## config.mk

```make
export PLATFORM = ihp-sg13g2
export DESIGN_NAME = tsu_q_drain_arb
export DESIGN_NICKNAME = d
export VERILOG_FILES = /design/src/rtl/tsu_pkg.sv /design/src/rtl/rr_arb2.sv /design/src/rtl/tsu_q_drain_arb.sv
export SDC_FILE = /design/constraint.sdc
export NUM_CORES = 1
export LEC_CHECK = 0
export BUFFER_PORTS_ARGS = -buffer_cell sg13g2_buf_2
export CAP_MARGIN = 30
export CORE_ASPECT_RATIO = 0.75
export CORE_MARGIN = 25
export CORE_UTILIZATION = 47
export DETAILED_ROUTE_END_ITERATION = 10
export PLACE_DENSITY = 0.86
export SLEW_MARGIN = 20
export SYNTH_ARGS = -nofsm -noshare
export SYNTH_HDL_FRONTEND = slang
export SYNTH_SLANG_ARGS = --single-unit
```

## constraint.sdc

```tcl
create_clock -name clk -period 1.1 [get_ports clk]
set_clock_uncertainty 0.1 [all_clocks]
set_input_delay 0 -clock clk [delete_from_list [all_inputs] [get_ports clk]]
set_output_delay 0 -clock clk [all_outputs]
set_load 0.02 [all_outputs]
```

## src/rtl/tsu_pkg.sv

```systemverilog
// rtl/tsu_pkg.sv - shared types and constants for the TSU queue drain arbiter
//
// Purpose:
//   Holds the drain FSM state encoding, the source identifiers used on
//   out_src and in the round-robin history, the default queue geometry, and
//   the two-way round-robin pick function used by rr_arb2.
// Contents:
//   state_e     IDLE / RD / WAIT / HOLD
//   SRC_RX      source id 0 (RX timestamp queue)
//   SRC_TX      source id 1 (TX timestamp queue)
//   DEF_DATA_W  default queue entry width
//   DEF_STAT_W  default queue entry-count width
//   rr_pick()   grant source for a two-way round-robin decision

package tsu_pkg;

  typedef enum logic [1:0] {
    IDLE = 2'd0,
    RD   = 2'd1,
    WAIT = 2'd2,
    HOLD = 2'd3
  } state_e;

  localparam logic SRC_RX = 1'b0;
  localparam logic SRC_TX = 1'b1;

  localparam int DEF_DATA_W = 128;
  localparam int DEF_STAT_W = 8;

  // With a single requester it wins outright; with both requesting, the
  // source that did not win last time gets the grant.
  function automatic logic rr_pick(input logic req_rx,
                                   input logic req_tx,
                                   input logic last_src);
    logic pick;
    if (req_rx && req_tx) begin
      pick = ~last_src;
    end else if (req_tx) begin
      pick = SRC_TX;
    end else begin
      pick = SRC_RX;
    end
    return pick;
  endfunction

endpackage

```

## src/rtl/rr_arb2.sv

```systemverilog
// rtl/rr_arb2.sv - two-way round-robin picker for the RX/TX queue drain
//
// Purpose:
//   Combinational grant selection between the RX and TX queues. The caller
//   owns the history bit (last_src_i) and decides when a grant is taken.
// Ports:
//   req_rx_i    RX queue has at least one entry
//   req_tx_i    TX queue has at least one entry
//   last_src_i  source granted on the previous accepted decision
//   gnt_vld_o   at least one request present
//   gnt_src_o   granted source (SRC_RX / SRC_TX); meaningful when gnt_vld_o

module rr_arb2
  import tsu_pkg::*;
(
  input  logic req_rx_i,
  input  logic req_tx_i,
  input  logic last_src_i,
  output logic gnt_vld_o,
  output logic gnt_src_o
);

  assign gnt_vld_o = req_rx_i | req_tx_i;
  assign gnt_src_o = rr_pick(req_rx_i, req_tx_i, last_src_i);

endmodule

```

## src/rtl/tsu_q_drain_arb.sv

```systemverilog
// rtl/tsu_q_drain_arb.sv - drains RX/TX timestamp queues into one output stream
//
// Purpose:
//   Round-robin arbiter that pops one entry at a time from the RX or TX
//   timestamp queue with a single-cycle read strobe, waits the queue read
//   latency, captures the entry and holds it on a valid/ready output until
//   the downstream accepts it. Only one read is ever outstanding.
// Parameters:
//   RD_LAT  cycles from read strobe to valid queue data (1..4)
//   STAT_W  width of the queue entry-count inputs
//   DATA_W  width of a queue entry
// Ports:
//   clk         queue read clock, rising edge
//   rst         asynchronous active-low reset
//   en          drain enable, sampled only when deciding in IDLE
//   rx_q_stat   RX queue entry count
//   rx_q_data   RX queue read data
//   rx_q_rd_en  RX queue read strobe
//   tx_q_stat   TX queue entry count
//   tx_q_data   TX queue read data
//   tx_q_rd_en  TX queue read strobe
//   out_valid   captured entry valid
//   out_ready   downstream accept
//   out_data    captured entry
//   out_src     source of captured entry (0 = RX, 1 = TX)
//   busy        FSM not in IDLE
// Optional feature (macro TSU_Q_DRAIN_CNT_EN):
//   cnt_clr     synchronous clear of both handshake counters
//   rx_cnt      completed RX handshakes, wraps at 16 bits
//   tx_cnt      completed TX handshakes, wraps at 16 bits

module tsu_q_drain_arb
  import tsu_pkg::*;
#(
  parameter int RD_LAT = 1,
  parameter int STAT_W = DEF_STAT_W,
  parameter int DATA_W = DEF_DATA_W
) (
  input  logic              clk,
  input  logic              rst,
  input  logic              en,
  input  logic [STAT_W-1:0] rx_q_stat,
  input  logic [DATA_W-1:0] rx_q_data,
  output logic              rx_q_rd_en,
  input  logic [STAT_W-1:0] tx_q_stat,
  input  logic [DATA_W-1:0] tx_q_data,
  output logic              tx_q_rd_en,
  output logic              out_valid,
  input  logic              out_ready,
  output logic [DATA_W-1:0] out_data,
  output logic              out_src,
  output logic              busy
`ifdef TSU_Q_DRAIN_CNT_EN
  ,
  input  logic              cnt_clr,
  output logic [15:0]       rx_cnt,
  output logic [15:0]       tx_cnt
`endif
);

  // Wide enough for RD_LAT-1 with RD_LAT up to 4.
  localparam int CNT_W = 2;
  localparam logic [CNT_W-1:0] WAIT_LOAD = CNT_W'(RD_LAT - 1);

  state_e            state_q;
  logic              src_q;
  logic              last_src_q;
  logic [CNT_W-1:0]  wait_cnt_q;
  logic              rx_rd_en_q;
  logic              tx_rd_en_q;
  logic              out_valid_q;
  logic [DATA_W-1:0] out_data_q;
  logic              out_src_q;

  logic req_rx;
  logic req_tx;
  logic gnt_vld;
  logic gnt_src;

  assign req_rx = (rx_q_stat != '0);
  assign req_tx = (tx_q_stat != '0);

  rr_arb2 u_rr_arb2 (
    .req_rx_i   (req_rx),
    .req_tx_i   (req_tx),
    .last_src_i (last_src_q),
    .gnt_vld_o  (gnt_vld),
    .gnt_src_o  (gnt_src)
  );

  // Read strobes are set on the edge entering RD and cleared on the edge
  // leaving it, so each strobe is exactly one cycle and matches state RD.
  always_ff @(posedge clk or negedge rst) begin
    if (!rst) begin
      state_q     <= IDLE;
      src_q       <= SRC_RX;
      last_src_q  <= SRC_TX;
      wait_cnt_q  <= '0;
      rx_rd_en_q  <= 1'b0;
      tx_rd_en_q  <= 1'b0;
      out_valid_q <= 1'b0;
      out_data_q  <= '0;
      out_src_q   <= SRC_RX;
    end else begin
      case (state_q)
        IDLE: begin
          if (en && gnt_vld) begin
            src_q      <= gnt_src;
            last_src_q <= gnt_src;
            rx_rd_en_q <= (gnt_src == SRC_RX);
            tx_rd_en_q <= (gnt_src == SRC_TX);
            state_q    <= RD;
          end
        end
        RD: begin
          rx_rd_en_q <= 1'b0;
          tx_rd_en_q <= 1'b0;
          wait_cnt_q <= WAIT_LOAD;
          state_q    <= WAIT;
        end
        WAIT: begin
          // The queue data becomes valid in the WAIT cycle where the count
          // has run down to zero; it is captured on that cycle's edge.
          if (wait_cnt_q == '0) begin
            out_data_q  <= (src_q == SRC_TX) ? tx_q_data : rx_q_data;
            out_src_q   <= src_q;
            out_valid_q <= 1'b1;
            state_q     <= HOLD;
          end else begin
            wait_cnt_q <= wait_cnt_q - 1'b1;
          end
        end
        HOLD: begin
          if (out_ready) begin
            out_valid_q <= 1'b0;
            state_q     <= IDLE;
          end
        end
        default: begin
          state_q <= IDLE;
        end
      endcase
    end
  end

  assign rx_q_rd_en = rx_rd_en_q;
  assign tx_q_rd_en = tx_rd_en_q;
  assign out_valid  = out_valid_q;
  assign out_data   = out_data_q;
  assign out_src    = out_src_q;
  assign busy       = (state_q != IDLE);

`ifdef TSU_Q_DRAIN_CNT_EN
  logic        hs;
  logic [15:0] rx_cnt_q;
  logic [15:0] rx_cnt_d;
  logic [15:0] tx_cnt_q;
  logic [15:0] tx_cnt_d;

  // out_src_q is stable throughout HOLD, so it names the handshake source.
  assign hs = out_valid_q & out_ready;

  always_comb begin
    rx_cnt_d = rx_cnt_q;
    tx_cnt_d = tx_cnt_q;
    if (cnt_clr) begin
      rx_cnt_d = '0;
      tx_cnt_d = '0;
    end else if (hs) begin
      if (out_src_q == SRC_TX) begin
        tx_cnt_d = tx_cnt_q + 16'd1;
      end else begin
        rx_cnt_d = rx_cnt_q + 16'd1;
      end
    end
  end

  always_ff @(posedge clk or negedge rst) begin
    if (!rst) begin
      rx_cnt_q <= '0;
      tx_cnt_q <= '0;
    end else begin
      rx_cnt_q <= rx_cnt_d;
      tx_cnt_q <= tx_cnt_d;
    end
  end

  assign rx_cnt = rx_cnt_q;
  assign tx_cnt = tx_cnt_q;
`else
  // Handshake counters are not built; the drain path above is unchanged.
`endif

endmodule

```

==> results of run 1 <==
==> placed cells by master, fill, tap and decap left out, types with 12 or more instances in the layout <==
master,count
inv_1,12
a21oi_1,131
nand2_1,127
buf_16,23
dlygate4sd3_1,272
buf_2,441
dfrbpq_1,136
and2_1,129
buf_8,69
o21ai_1,133
buf_1,53
buf_4,15
==> logic make-up after synthesis <==
group                  synth area share (%)
DFF                                    54.1
AOI/OAI and AO/OA                      19.7
buffers and inverters                  7.36
and+or+nand+nor                        18.7
muxes                                 0.145
==> how the worst max path moves through the flow <==
| stage | startpoint | end | slack [ps] | cells after the start |
|---|---|---|---|---|
| 6_report | src_q$_DFFE_PN0P_ | out_data[100]$_DFFE_PN0P_ | -150 | 6 |
| 5_1_grt | wait_cnt_q[0]$_DFFE_PN0P_ | out_data[100]$_DFFE_PN0P_ | -160 | 6 |
| 4_1_cts | wait_cnt_q[0]$_DFFE_PN0P_ | out_data[75]$_DFFE_PN0P_ | -10 | 7 |
| 3_5_place_dp | wait_cnt_q[0]$_DFFE_PN0P_ | out_data[75]$_DFFE_PN0P_ | -90 | 7 |
| 3_3_place_gp | wait_cnt_q[0]$_DFFE_PN0P_ | out_data[26]$_DFFE_PN0P_ | 30 | 6 |
| 2_1_floorplan | state_q[1]$_DFFE_PN0P_ | out_data[0]$_DFFE_PN0P_ | 90 | 7 |
==> metal layers <==
metal   vias up  GRT usage [%]  part of all wire (%)
Metal4       51           4.32                    17
Metal2     5315           44.0                    45
Metal5        -          0.165                  0.49
Metal3     1311           23.8                    38
Metal1     4291              -                     -
==> where the power goes <==
part	switching (mW)	total, mW	internal (mW)
combinational	7.71	13.4	5.69
sequential	1.18	11.4	10.2
clock	2.16	6.50	4.34
total	11.1	31.3	20.2
==> sequential cells by signal, summed over array words and instances, names as in the netlist <==
signal / count
rx_q_rd_en: 1
out_valid: 1
out_src: 1
tx_q_rd_en: 1
wait_cnt_q: 2
src_q: 1
out_data: 128
last_src_q: 1
state_q: 2
==> cell type report <==
cell class | count | area (um^2)
timing repair buffer | 824 | 10200
clock inverter | 10 | 54.4
clock buffer | 49 | 1500
inverter | 3 | 18.1
sequential | 138 | 6760
multi-input combinational | 551 | 4850
fill | 507 | 2130
==> tightest hold or removal path: stages <==
cell     delay [ps]
buf_2            50
nor4_1           50
nand4_1          70
a21o_1          120
o21ai_1          50
==> metrics by stage <==
stage	instance area [um^2]	power (mW)	util (%)	setup slack, ps
floorplan	12500	16.8	-	85.5
global placement	16700	20.3	65.3	28.4
CTS	22600	27.8	88.6	-13.7
detailed placement	16700	20.7	65.4	-90.1
finish	23400	31.3	91.6	-151
global route	23400	32.1	91.6	-164
==> what timing repair did <==
item	4_1_cts	5_1_grt
resized for setup	18	79
endpoints found under the hold margin	147	8
setup buffers	2	7
hold buffers	260	13
endpoints found under the setup margin	13	121
pin swaps	12	57
gates cloned	0	0
==> impl_metrics.prom, run 1 <==
# TYPE chip_impl_metric gauge
chip_impl_metric{name="clock_sinks",unit=""} 138
chip_impl_metric{name="tapcell.inserted",unit=""} 0
chip_impl_metric{name="cts.clk_slew.worst_paths",unit="ps"} 30
chip_impl_metric{name="post-route-min-period",unit="ps"} 1250
chip_impl_metric{name="placed_cells_incl_taps",unit=""} 1235
chip_impl_metric{name="num_rows",unit=""} 36
chip_impl_metric{name="floorplan.die_area",unit="um^2"} 45600
chip_impl_metric{name="worstPathRequired",unit="ps"} 1190
chip_impl_info{name="startpoint_type",value="flop"} 1
chip_impl_metric{name="grt-ovfl-total",unit=""} 0
chip_impl_metric{name="grt_util_all_layers",unit="%"} 17.3
chip_impl_info{name="failing_checks",value="hold timing, fanout limit, setup timing"} 1
chip_impl_metric{name="pwr_density_cell",unit="nW/um^2"} 1340
chip_impl_metric{name="source_to_sink_clock_delay_at_the_later_pin_of_the_worst_skew_pair",unit="ps"} 370
chip_impl_metric{name="numCtsBuffers",unit=""} 49
chip_impl_info{name="outcome",value="finished, violations left"} 1
chip_impl_metric{name="irDropWorstVdd",unit="uV"} 20300
chip_impl_info{name="hold_path_startpoint",value="tx_q_stat[0]"} 1
chip_impl_info{name="rsz_0062_raised_after_global_routing",value="true"} 1
chip_impl_metric{name="wl_metal4",unit="um"} 12000
chip_impl_metric{name="final_nets",unit=""} 1843
chip_impl_info{name="timing.hold.worst.class",value="primary input to flop"} 1
chip_impl_info{name="worstSetupEndpointType",value="flop"} 1
chip_impl_metric{name="routed_wl",unit="um"} 69500
chip_impl_info{name="most_instantiated_library_cell_after_synthesis",value="dfrbpq_1"} 1
chip_impl_metric{name="viasPerCell",unit=""} 6.96
chip_impl_metric{name="antennaDiodeCount",unit=""} 0
chip_impl_metric{name="grt_pass1_vias",unit=""} 9807
chip_impl_info{name="capturing_point_of_the_worst_reg2reg_path",value="out_data[100]$_DFFE_PN0P_"} 1
chip_impl_metric{name="maxClockFrequency",unit="MHz"} 800
chip_impl_metric{name="slew_headroom",unit="%"} 89.1
chip_impl_metric{name="first_iter_violations",unit=""} 1671
chip_impl_metric{name="areaGrowthSynthToFinish",unit="%"} 87.2
chip_impl_info{name="critPathTopFamily",value="buffers and inverters"} 1
chip_impl_metric{name="io_buffer_count",unit=""} 408
chip_impl_info{name="cts-root-buf",value="buf_8"} 1
chip_impl_info{name="hold_path_end",value="tx_q_rd_en$_DFFE_PN0P_"} 1
chip_impl_metric{name="fanout_violations",unit=""} 1
chip_impl_info{name="reg2reg_from",value="src_q$_DFFE_PN0P_"} 1
chip_impl_info{name="top_cells_by_instance_count_after_synthesis",value="138 x dfrbpq_1, 133 x a21oi_1, 133 x nand2_1, 133 x o21ai_1, 129 x and2_1"} 1
chip_impl_metric{name="final_min_period_over_clock_period",unit="%"} 114
chip_impl_metric{name="synthesized_instance_count",unit=""} 752
chip_impl_metric{name="wire_length_of_the_first_global_routing_pass",unit="um"} 86500
chip_impl_metric{name="grt_start_max_net_pins",unit=""} 17
chip_impl_info{name="synth.largest_area_cell",value="dfrbpq_1"} 1
chip_impl_metric{name="synthDistinctLibCells",unit=""} 25
chip_impl_metric{name="wl_per_cell",unit="um"} 44.1
chip_impl_metric{name="die_height",unit="um"} 191
chip_impl_metric{name="cts.htree.levels",unit=""} 5
chip_impl_metric{name="finalNonFillerCells",unit=""} 1575
chip_impl_metric{name="max_cap_violations",unit=""} 0
chip_impl_metric{name="grt_antenna_before_repair",unit=""} 0
chip_impl_metric{name="ys_seq_elements",unit=""} 138
chip_impl_metric{name="synth.yosys.warnings",unit=""} 1
chip_impl_info{name="critPathKind",value="flop to flop"} 1
chip_impl_metric{name="layout-drive-gt1-share",unit="%"} 35.7
chip_impl_info{name="tritoncts",value="built"} 1
chip_impl_metric{name="detail_route.wirelength.metal2",unit="um"} 30900
chip_impl_metric{name="worstHoldPathCells",unit=""} 5
chip_impl_metric{name="post-dp-hpwl",unit="um"} 32900
chip_impl_metric{name="postSynthAreaPerCell",unit="um^2"} 16.6
chip_impl_info{name="timing.critical_path.cells",value="inv_2, buf_8, buf_4, buf_2, a21oi_1, o21ai_1"} 1
chip_impl_metric{name="yosysTopAreaCellShare",unit="%"} 54.1
chip_impl_metric{name="total_leakage_power",unit="nW"} 481
chip_impl_info{name="postSynth.topFlopCell",value="dfrbpq_1"} 1
chip_impl_metric{name="die_w",unit="um"} 238
chip_impl_metric{name="boundaryPins",unit=""} 409
chip_impl_metric{name="final-max-slew-violation-count",unit=""} 0
chip_impl_info{name="critical_path.slowest_cell",value="o21ai_1"} 1
chip_impl_metric{name="ctsLongestPathBuffers",unit=""} 3
chip_impl_metric{name="globalplace.congestion",unit=""} 0.616
chip_impl_metric{name="worst_slack",unit="ps"} -151
chip_impl_metric{name="floorplan.initialDensity",unit="%"} 48.9
chip_impl_metric{name="mappedNetlistArea",unit="um^2"} 12500
chip_impl_metric{name="core_area",unit="um^2"} 25500
chip_impl_metric{name="num_vias",unit=""} 10968
chip_impl_metric{name="worst-path-max-fanout",unit=""} 8
chip_impl_metric{name="crit_path_buffers_inverters",unit=""} 4
chip_impl_metric{name="number_of_optimization_iterations_in_the_first_detailed_route_pass",unit=""} 5
chip_impl_metric{name="timing.hold.ws",unit="ps"} -90.9
chip_impl_metric{name="worst-slew-pin-transition",unit="ps"} 273
chip_impl_metric{name="cpPeakStageDelay",unit="ps"} 240
chip_impl_metric{name="worst_path_arrival_time",unit="ps"} 1340
chip_impl_metric{name="synth.yosys.seq_area_share",unit="%"} 54.1
chip_impl_info{name="synth_top_cells_by_area",value="dfrbpq_1 54%, a21oi_1 9.7%, o21ai_1 9.7%"} 1
chip_impl_metric{name="synthesis.nets",unit=""} 1028
chip_impl_metric{name="drc",unit=""} 0
chip_impl_metric{name="setup_viol_count_final",unit=""} 58
chip_impl_metric{name="detail-route-antenna-nets",unit=""} 0
chip_impl_metric{name="reg2reg_setup_slack",unit="ps"} -150
chip_impl_metric{name="timing.final.hold_violations",unit=""} 3
chip_impl_metric{name="totalNegativeSetupSlack",unit="ps"} -2000
chip_impl_metric{name="r2r.worst_path.cells",unit=""} 6
chip_impl_metric{name="metal3RoutedLength",unit="um"} 26200
Note: power is estimated with default switching activity, not from simulation.
==> inputs of run 2 (changes only) <==
--- a/config.mk
+++ b/config.mk
@@ -8,7 +8,7 @@
 export BUFFER_PORTS_ARGS = -buffer_cell sg13g2_buf_2
 export CAP_MARGIN = 30
 export CORE_ASPECT_RATIO = 0.75
-export CORE_MARGIN = 25
+export CORE_MARGIN = 22
 export CORE_UTILIZATION = 47
 export DETAILED_ROUTE_END_ITERATION = 10
 export PLACE_DENSITY = 0.86
==> run 2 against run 1 <==
  * Sequential share of layout area fell by 0.62 points
  * Power up 2.4%
  * Wire length shrank 0.12%
  * Critical path type unchanged
  * Final cell count up 1.1%
  * Flip-flop and latch count stayed put
  * The flow finishes with violations (fanout limit, setup timing)
  * Register-to-register slack is essentially flat
  * Clock-buffer cell count is the same
  * Die area decreased by 5.6%
  * Hold slack better by 230 ps
  * Utilization down 0.77 points
==> impl_metrics.prom, run 2 (synthesized netlist as in run 1, its figures left out) <==
# TYPE chip_impl_metric gauge
chip_impl_info{name="outcome",value="finished, violations left"} 1
chip_impl_info{name="failing_checks",value="fanout limit, setup timing"} 1
chip_impl_info{name="tritoncts",value="built"} 1
chip_impl_info{name="rsz_0062_raised_after_global_routing",value="true"} 1
chip_impl_metric{name="antennaDiodeCount",unit=""} 0
chip_impl_metric{name="worst-slew-pin-transition",unit="ps"} 278
chip_impl_metric{name="worstPathRequired",unit="ps"} 1200
chip_impl_metric{name="drc",unit=""} 0
chip_impl_metric{name="grt_pass1_vias",unit=""} 9759
chip_impl_metric{name="source_to_sink_clock_delay_at_the_later_pin_of_the_worst_skew_pair",unit="ps"} 370
chip_impl_metric{name="ctsLongestPathBuffers",unit=""} 3
chip_impl_metric{name="max_cap_violations",unit=""} 0
chip_impl_metric{name="io_buffer_count",unit=""} 408
chip_impl_metric{name="place_ws",unit="ps"} -388
chip_impl_metric{name="number_of_optimization_iterations_in_the_first_detailed_route_pass",unit=""} 5
chip_impl_metric{name="pwr-share-seq",unit="%"} 35.6
chip_impl_info{name="critPathKind",value="flop to flop"} 1
chip_impl_metric{name="numCtsBuffers",unit=""} 49
chip_impl_metric{name="r2r.worst_path.cells",unit=""} 7
chip_impl_info{name="timing.hold.worst.class",value="primary input to flop"} 1
chip_impl_metric{name="net_switching_fraction_of_the_power",unit="%"} 35.2
chip_impl_metric{name="grt_start_max_net_pins",unit=""} 17
chip_impl_metric{name="grt_util_all_layers",unit="%"} 18.4
chip_impl_metric{name="comb_power_share",unit="%"} 44.2
chip_impl_info{name="timing.critical_path.cells",value="buf_8, buf_16, buf_8, buf_8, and2_1, a21oi_1, o21ai_1"} 1
chip_impl_metric{name="fanout_violations",unit=""} 1
chip_impl_metric{name="routed_wl",unit="um"} 69400
chip_impl_metric{name="num_vias",unit=""} 11140
chip_impl_metric{name="tapcell.inserted",unit=""} 0
chip_impl_info{name="critical_path.slowest_cell",value="dfrbpq_2"} 1
chip_impl_metric{name="die_height",unit="um"} 185
chip_impl_metric{name="setup_viol_count_final",unit=""} 95
chip_impl_metric{name="reg2reg_setup_slack",unit="ps"} -150
chip_impl_info{name="reg2reg_from",value="src_q$_DFFE_PN0P_"} 1
chip_impl_metric{name="finalInstanceArea",unit="um^2"} 23900
chip_impl_metric{name="cpPeakStageDelay",unit="ps"} 230
chip_impl_metric{name="power_frac_clock",unit="%"} 20.3
chip_impl_metric{name="clock_sinks",unit=""} 138
chip_impl_metric{name="cts.clk_slew.worst_paths",unit="ps"} 30
chip_impl_metric{name="wire_length_of_the_first_global_routing_pass",unit="um"} 85900
chip_impl_metric{name="internal-power",unit="mW"} 20.8
chip_impl_metric{name="sequential_cell_area",unit="um^2"} 6760
chip_impl_metric{name="wl_per_cell",unit="um"} 43.6
chip_impl_metric{name="globalplace.congestion",unit=""} 0.646
chip_impl_metric{name="worst_path_arrival_time",unit="ps"} 1350
chip_impl_info{name="mostFrequentLayoutCell",value="buf_2"} 1
chip_impl_metric{name="final_min_period_over_clock_period",unit="%"} 113
chip_impl_metric{name="nFillCells",unit=""} 561
chip_impl_metric{name="areaGrowthSynthToFinish",unit="%"} 91.3
chip_impl_metric{name="pwr_density_cell",unit="nW/um^2"} 1340
chip_impl_metric{name="boundaryPins",unit=""} 409
chip_impl_info{name="capturing_point_of_the_worst_reg2reg_path",value="out_data[49]$_DFFE_PN0P_"} 1
chip_impl_info{name="most-common-layout-cells",value="440 x buf_2, 275 x dlygate4sd3_1, 137 x dfrbpq_1"} 1
chip_impl_metric{name="largest_reg_flops",unit=""} 128
chip_impl_metric{name="multi_input_comb_area",unit="um^2"} 4930
chip_impl_metric{name="floorplan.die_area",unit="um^2"} 43000
chip_impl_metric{name="switching_power",unit="mW"} 11.3
chip_impl_info{name="cts-root-buf",value="buf_8"} 1
chip_impl_metric{name="grt_antenna_before_repair",unit=""} 0
chip_impl_metric{name="core_area",unit="um^2"} 26300
chip_impl_metric{name="worst-path-max-fanout",unit=""} 8
chip_impl_metric{name="first_iter_violations",unit=""} 1628
chip_impl_metric{name="num_rows",unit=""} 37
chip_impl_metric{name="irDropWorstVdd",unit="uV"} 15500
chip_impl_metric{name="die_w",unit="um"} 232
chip_impl_info{name="crit_top_cell",value="buf_8"} 1
chip_impl_metric{name="maxClockFrequency",unit="MHz"} 802
chip_impl_metric{name="slew_headroom",unit="%"} 88.9
chip_impl_metric{name="layout-drive-gt1-share",unit="%"} 37.2
chip_impl_metric{name="placement.cell_area",unit="um^2"} 16800
chip_impl_metric{name="worstHoldPathCells",unit=""} 4
chip_impl_info{name="hold_path_end",value="out_data[18]$_DFFE_PN0P_"} 1
chip_impl_metric{name="post-dp-hpwl",unit="um"} 31500
chip_impl_metric{name="detail-route-antenna-nets",unit=""} 0
chip_impl_metric{name="final_nets",unit=""} 1860
chip_impl_metric{name="worst_slack",unit="ps"} -146
chip_impl_metric{name="floorplan.initialDensity",unit="%"} 47.5
chip_impl_info{name="startpoint_type",value="flop"} 1
chip_impl_metric{name="grt-ovfl-total",unit=""} 0
chip_impl_metric{name="post-route-min-period",unit="ps"} 1250
chip_impl_metric{name="total_leakage_power",unit="nW"} 502
chip_impl_metric{name="cts.htree.levels",unit=""} 5
chip_impl_metric{name="timing.final.hold_violations",unit=""} 0
chip_impl_metric{name="viasPerCell",unit=""} 7.00
chip_impl_info{name="worstSetupEndpointType",value="flop"} 1
chip_impl_metric{name="final-max-slew-violation-count",unit=""} 0
chip_impl_info{name="hold_path_startpoint",value="rx_q_data[18]"} 1
==> run 2: final cells by class <==
type	count	area share, %
Timing Repair Buffer	841	44.5
Sequential cell	138	28.3
Multi-Input combinational cell	551	20.6
Clock buffer	49	6.29
Clock inverter	10	0.228
Inverter	3	0.0910
==> run 2: power groups by stage <==
stage	logic, mW	registers [mW]	clock network (mW)
after floorplan	4.70	12.1	0
after global placement	9.33	10.9	0
after detailed placement	9.61	11.0	0
after CTS	10.9	11.0	6.17
after global routing	14.6	11.5	6.65
final	14.1	11.4	6.49
==> run 2: worst max-delay path, delay by kind of cell, from the launching register on <==
kind,cells,cell delay [ps]
compound gates,2,270
flops,1,230
simple gates,1,110
buf+inv,4,380
==> run 2: metrics by stage <==
| step | TNS (ps) | utilization, % | std cells | hold slack, ps | total power [mW] |
|---|---|---|---|---|---|
| 2_1_floorplan | 0 | - | 752 | -2.99 | 16.8 |
| 3_3_place_gp | -95.7 | 63.6 | 1245 | 119 | 20.3 |
| 3_5_place_dp | -36150 | 63.7 | 1247 | 122 | 20.6 |
| 4_1_cts | -31.4 | 87.0 | 1572 | -138 | 28.0 |
| 5_1_grt | -7890 | 90.9 | 1592 | 123 | 32.8 |
| 6_report | -4240 | 90.9 | 1592 | 138 | 32.0 |
==> run 2: timing repair <==
action	4_1_cts	5_1_grt
hold buffers	263	13
setup buffers	4	8
pin swaps	17	76
hold endpoints to repair	157	5
resized for setup	43	109
endpoints found under the setup margin	119	127
==> run 2: per-layer routing <==
metal | part of all wire, % | vias up | routed length (um) | track usage [%]
Metal1 | - | 4326 | - | -
Metal2 | 46 | 5478 | 32000 | 48.3
Metal3 | 37 | 1291 | 25800 | 24.2
Metal4 | 16 | 45 | 11300 | 4.92
Metal5 | 0.40 | - | 275 | 0
==> run 2: how the worst max path moves through the flow <==
| stage | startpoint | endpoint | slack [ps] | cells after the start |
|---|---|---|---|---|
| 6_report | src_q$_DFFE_PN0P_ | out_data[49]$_DFFE_PN0P_ | -150 | 7 |
| 5_1_grt | src_q$_DFFE_PN0P_ | out_data[49]$_DFFE_PN0P_ | -170 | 7 |
| 4_1_cts | wait_cnt_q[0]$_DFFE_PN0P_ | out_data[108]$_DFFE_PN0P_ | -20 | 7 |
| 3_5_place_dp | src_q$_DFFE_PN0P_ | out_data[4]$_DFFE_PN0P_ | -390 | 7 |
| 3_3_place_gp | src_q$_DFFE_PN0P_ | out_data[65]$_DFFE_PN0P_ | -30 | 5 |
| 2_1_floorplan | state_q[1]$_DFFE_PN0P_ | out_data[0]$_DFFE_PN0P_ | 90 | 7 |
==> inputs of run 3 (changes only) <==
--- a/config.mk
+++ b/config.mk
@@ -9,9 +9,10 @@
 export CAP_MARGIN = 30
 export CORE_ASPECT_RATIO = 0.75
 export CORE_MARGIN = 22
-export CORE_UTILIZATION = 47
+export CORE_UTILIZATION = 42
 export DETAILED_ROUTE_END_ITERATION = 10
-export PLACE_DENSITY = 0.86
+export PLACE_DENSITY = 0.82
+export REMOVE_ABC_BUFFERS = 1
 export SLEW_MARGIN = 20
 export SYNTH_ARGS = -nofsm -noshare
 export SYNTH_HDL_FRONTEND = slang
==> constraint.sdc (replaced) <==
create_clock -name clk -period 1.03 [get_ports clk]
set_clock_uncertainty 0.1 [all_clocks]
set_input_delay 0 -clock clk [delete_from_list [all_inputs] [get_ports clk]]
set_output_delay 0 -clock clk [all_outputs]
set_load 0.02 [all_outputs]
==> run 3 against run 2 <==
  * The run ends with hold timing, fanout limit, setup timing unresolved
  * Sequential power up 7%
  * Flip-flop and latch count unchanged
  * Via count down 2.4%
  * Combinational power up 23%
  * Critical path type unchanged
  * Fmax down 0.60%
==> impl_metrics.prom, run 3 (synthesized netlist as in run 1, its figures left out) <==
# TYPE chip_impl_metric gauge
chip_impl_info{name="outcome",value="finished, violations left"} 1
chip_impl_info{name="failing_checks",value="hold timing, fanout limit, setup timing"} 1
chip_impl_metric{name="wl_per_cell",unit="um"} 42.6
chip_impl_metric{name="final-max-slew-violation-count",unit=""} 0
chip_impl_info{name="rsz_0062_raised_after_global_routing",value="true"} 1
chip_impl_metric{name="grt_util_all_layers",unit="%"} 16.7
chip_impl_metric{name="power_frac_clock",unit="%"} 18.7
chip_impl_metric{name="layout-drive-gt1-share",unit="%"} 41.0
chip_impl_info{name="worstSetupEndpointType",value="flop"} 1
chip_impl_info{name="critPathTopFamily",value="buffers and inverters"} 1
chip_impl_info{name="startpoint_type",value="flop"} 1
chip_impl_metric{name="tapcell.inserted",unit=""} 0
chip_impl_metric{name="final_min_period_over_clock_period",unit="%"} 122
chip_impl_metric{name="post-dp-hpwl",unit="um"} 32500
chip_impl_metric{name="first_iter_violations",unit=""} 1626
chip_impl_metric{name="nFillCells",unit=""} 705
chip_impl_metric{name="totalNegativeSetupSlack",unit="ps"} -14080
chip_impl_metric{name="grt_pass1_vias",unit=""} 9897
chip_impl_metric{name="detail-route-antenna-nets",unit=""} 0
chip_impl_info{name="critPathKind",value="flop to flop"} 1
chip_impl_metric{name="grt-ovfl-total",unit=""} 0
chip_impl_metric{name="globalplace.congestion",unit=""} 0.638
chip_impl_metric{name="numCtsBuffers",unit=""} 49
chip_impl_info{name="cts-root-buf",value="buf_8"} 1
chip_impl_metric{name="max_cap_violations",unit=""} 0
chip_impl_metric{name="post-route-min-period",unit="ps"} 1250
chip_impl_metric{name="irDropWorstVdd",unit="uV"} 26200
chip_impl_metric{name="number_of_optimization_iterations_in_the_first_detailed_route_pass",unit=""} 5
chip_impl_info{name="timing.hold.worst.class",value="primary input to flop"} 1
chip_impl_metric{name="worst_slack",unit="ps"} -224
chip_impl_metric{name="net_switching_fraction_of_the_power",unit="%"} 33.7
chip_impl_metric{name="crit_path_buffers_inverters",unit=""} 4
chip_impl_metric{name="sequential_cell_area",unit="um^2"} 6760
chip_impl_metric{name="timing.hold.ws",unit="ps"} -156
chip_impl_metric{name="final_nets",unit=""} 1870
chip_impl_metric{name="power.total",unit="mW"} 36.2
chip_impl_metric{name="core_area",unit="um^2"} 29300
chip_impl_metric{name="timing.final.hold_violations",unit=""} 4
chip_impl_metric{name="setup_viol_count_final",unit=""} 134
chip_impl_metric{name="routed_wl",unit="um"} 68200
chip_impl_metric{name="cts.htree.levels",unit=""} 5
chip_impl_info{name="most-common-layout-cells",value="440 x buf_2, 269 x dlygate4sd3_1, 136 x dfrbpq_1"} 1
chip_impl_metric{name="drc",unit=""} 0
chip_impl_metric{name="cpPeakStageDelay",unit="ps"} 190
chip_impl_metric{name="multi_input_comb_area",unit="um^2"} 5090
chip_impl_metric{name="num_vias",unit=""} 10874
chip_impl_metric{name="antennaDiodeCount",unit=""} 0
chip_impl_metric{name="boundaryPins",unit=""} 409
chip_impl_metric{name="io_buffer_count",unit=""} 408
chip_impl_metric{name="wire_length_of_the_first_global_routing_pass",unit="um"} 85200
chip_impl_metric{name="cts.clk_slew.worst_paths",unit="ps"} 30
chip_impl_metric{name="worst-path-max-fanout",unit=""} 7
chip_impl_info{name="mostFrequentLayoutCell",value="buf_2"} 1
chip_impl_info{name="timing.critical_path.cells",value="nand2b_2, or3_1, buf_8, buf_16, buf_16, buf_1, o21ai_1"} 1
chip_impl_metric{name="pwr_density_cell",unit="nW/um^2"} 1450
chip_impl_metric{name="worst_path_arrival_time",unit="ps"} 1360
chip_impl_metric{name="clock_sinks",unit=""} 138
chip_impl_metric{name="viasPerCell",unit=""} 6.79
chip_impl_metric{name="worstPathRequired",unit="ps"} 1140
chip_impl_metric{name="die_height",unit="um"} 193
chip_impl_metric{name="total_leakage_power",unit="nW"} 654
chip_impl_info{name="crit_top_cell",value="buf_16"} 1
chip_impl_metric{name="floorplan.initialDensity",unit="%"} 42.7
chip_impl_info{name="tritoncts",value="built"} 1
chip_impl_metric{name="source_to_sink_clock_delay_at_the_later_pin_of_the_worst_skew_pair",unit="ps"} 370
chip_impl_metric{name="comb_power_share",unit="%"} 47.7
chip_impl_metric{name="grt_start_max_net_pins",unit=""} 17
chip_impl_metric{name="switching_power",unit="mW"} 12.2
chip_impl_metric{name="areaGrowthSynthToFinish",unit="%"} 100
chip_impl_info{name="critical_path.slowest_cell",value="or3_1"} 1
chip_impl_metric{name="die_w",unit="um"} 243
chip_impl_metric{name="slew_headroom",unit="%"} 89.1
chip_impl_metric{name="largest_reg_flops",unit=""} 128
chip_impl_metric{name="num_rows",unit=""} 39
chip_impl_metric{name="ctsLongestPathBuffers",unit=""} 3
chip_impl_metric{name="worst-slew-pin-transition",unit="ps"} 273
chip_impl_metric{name="pwr-share-seq",unit="%"} 33.5
chip_impl_metric{name="grt_antenna_before_repair",unit=""} 0
chip_impl_metric{name="internal-power",unit="mW"} 24.0
chip_impl_metric{name="fanout_violations",unit=""} 1
chip_impl_metric{name="maxClockFrequency",unit="MHz"} 798
chip_impl_metric{name="floorplan.die_area",unit="um^2"} 47000
## run 3: worst paths after layout
path                                           start                        end  slack, ps  cells after the start
max                        wait_cnt_q[0]$_DFFE_PN0P_   out_data[74]$_DFFE_PN0P_       -220                      7
min                                     rx_q_stat[6]     tx_q_rd_en$_DFFE_PN0P_       -160                      4
max reg2reg                wait_cnt_q[0]$_DFFE_PN0P_   out_data[74]$_DFFE_PN0P_       -220                      7
min reg2reg                 out_data[37]$_DFFE_PN0P_   out_data[37]$_DFFE_PN0P_        180                      2
max in group asynchronous                        rst  out_data[103]$_DFFE_PN0P_         70                      4
min in group asynchronous                        rst   out_data[49]$_DFFE_PN0P_        340                      3
## run 3: cell type report
class	instances	area share (%)
flip-flops and latches	138	27.1
multi-input cells	551	20.4
repair buffers	851	46.3
inverters	3	0.0943
clock buffers	49	6.02
clock inverters	10	0.218
## run 3: tightest hold or removal path, cell delays in order
cell	delay, ps
buf_2	60
nor4_2	50
a21oi_1	70
o21ai_1	90
## run 3: timing repair
item,CTS,global route
resized for setup,83,96
endpoints found under the hold margin,167,5
setup buffers,3,14
pin swaps,76,52
hold buffers,265,5
endpoints found under the setup margin,117,135
## run 3: power by group through the flow
stage / Sequential, mW / Combinational, mW / Clock [mW]
3_5_place_dp: 11.7 / 11.4 / 0
2_1_floorplan: 13.0 / 2.79 / 0
4_1_cts: 11.8 / 13.9 / 6.57
5_1_grt: 12.3 / 17.9 / 7.04
3_3_place_gp: 11.7 / 11.1 / 0
6_report: 12.2 / 17.3 / 6.79
## run 3: through the flow
stage	setup slack [ps]	instance area (um^2)	instances	utilization, %
2_1_floorplan	-2330	11600	692	-
3_5_place_dp	-74.6	17300	1259	59.0
5_1_grt	-266	25000	1602	85.3
4_1_cts	-70.3	24100	1585	82.1
6_report	-224	25000	1602	85.3
3_3_place_gp	-29.7	17300	1259	59.0
## run 3: layer usage
metal / track usage (%) / vias up / wire [um]
Metal1: - / 4355 / -
Metal2: 41.2 / 5162 / 30800
Metal3: 23.6 / 1287 / 26300
Metal4: 4.71 / 70 / 10600
Metal5: 0 / - / 429
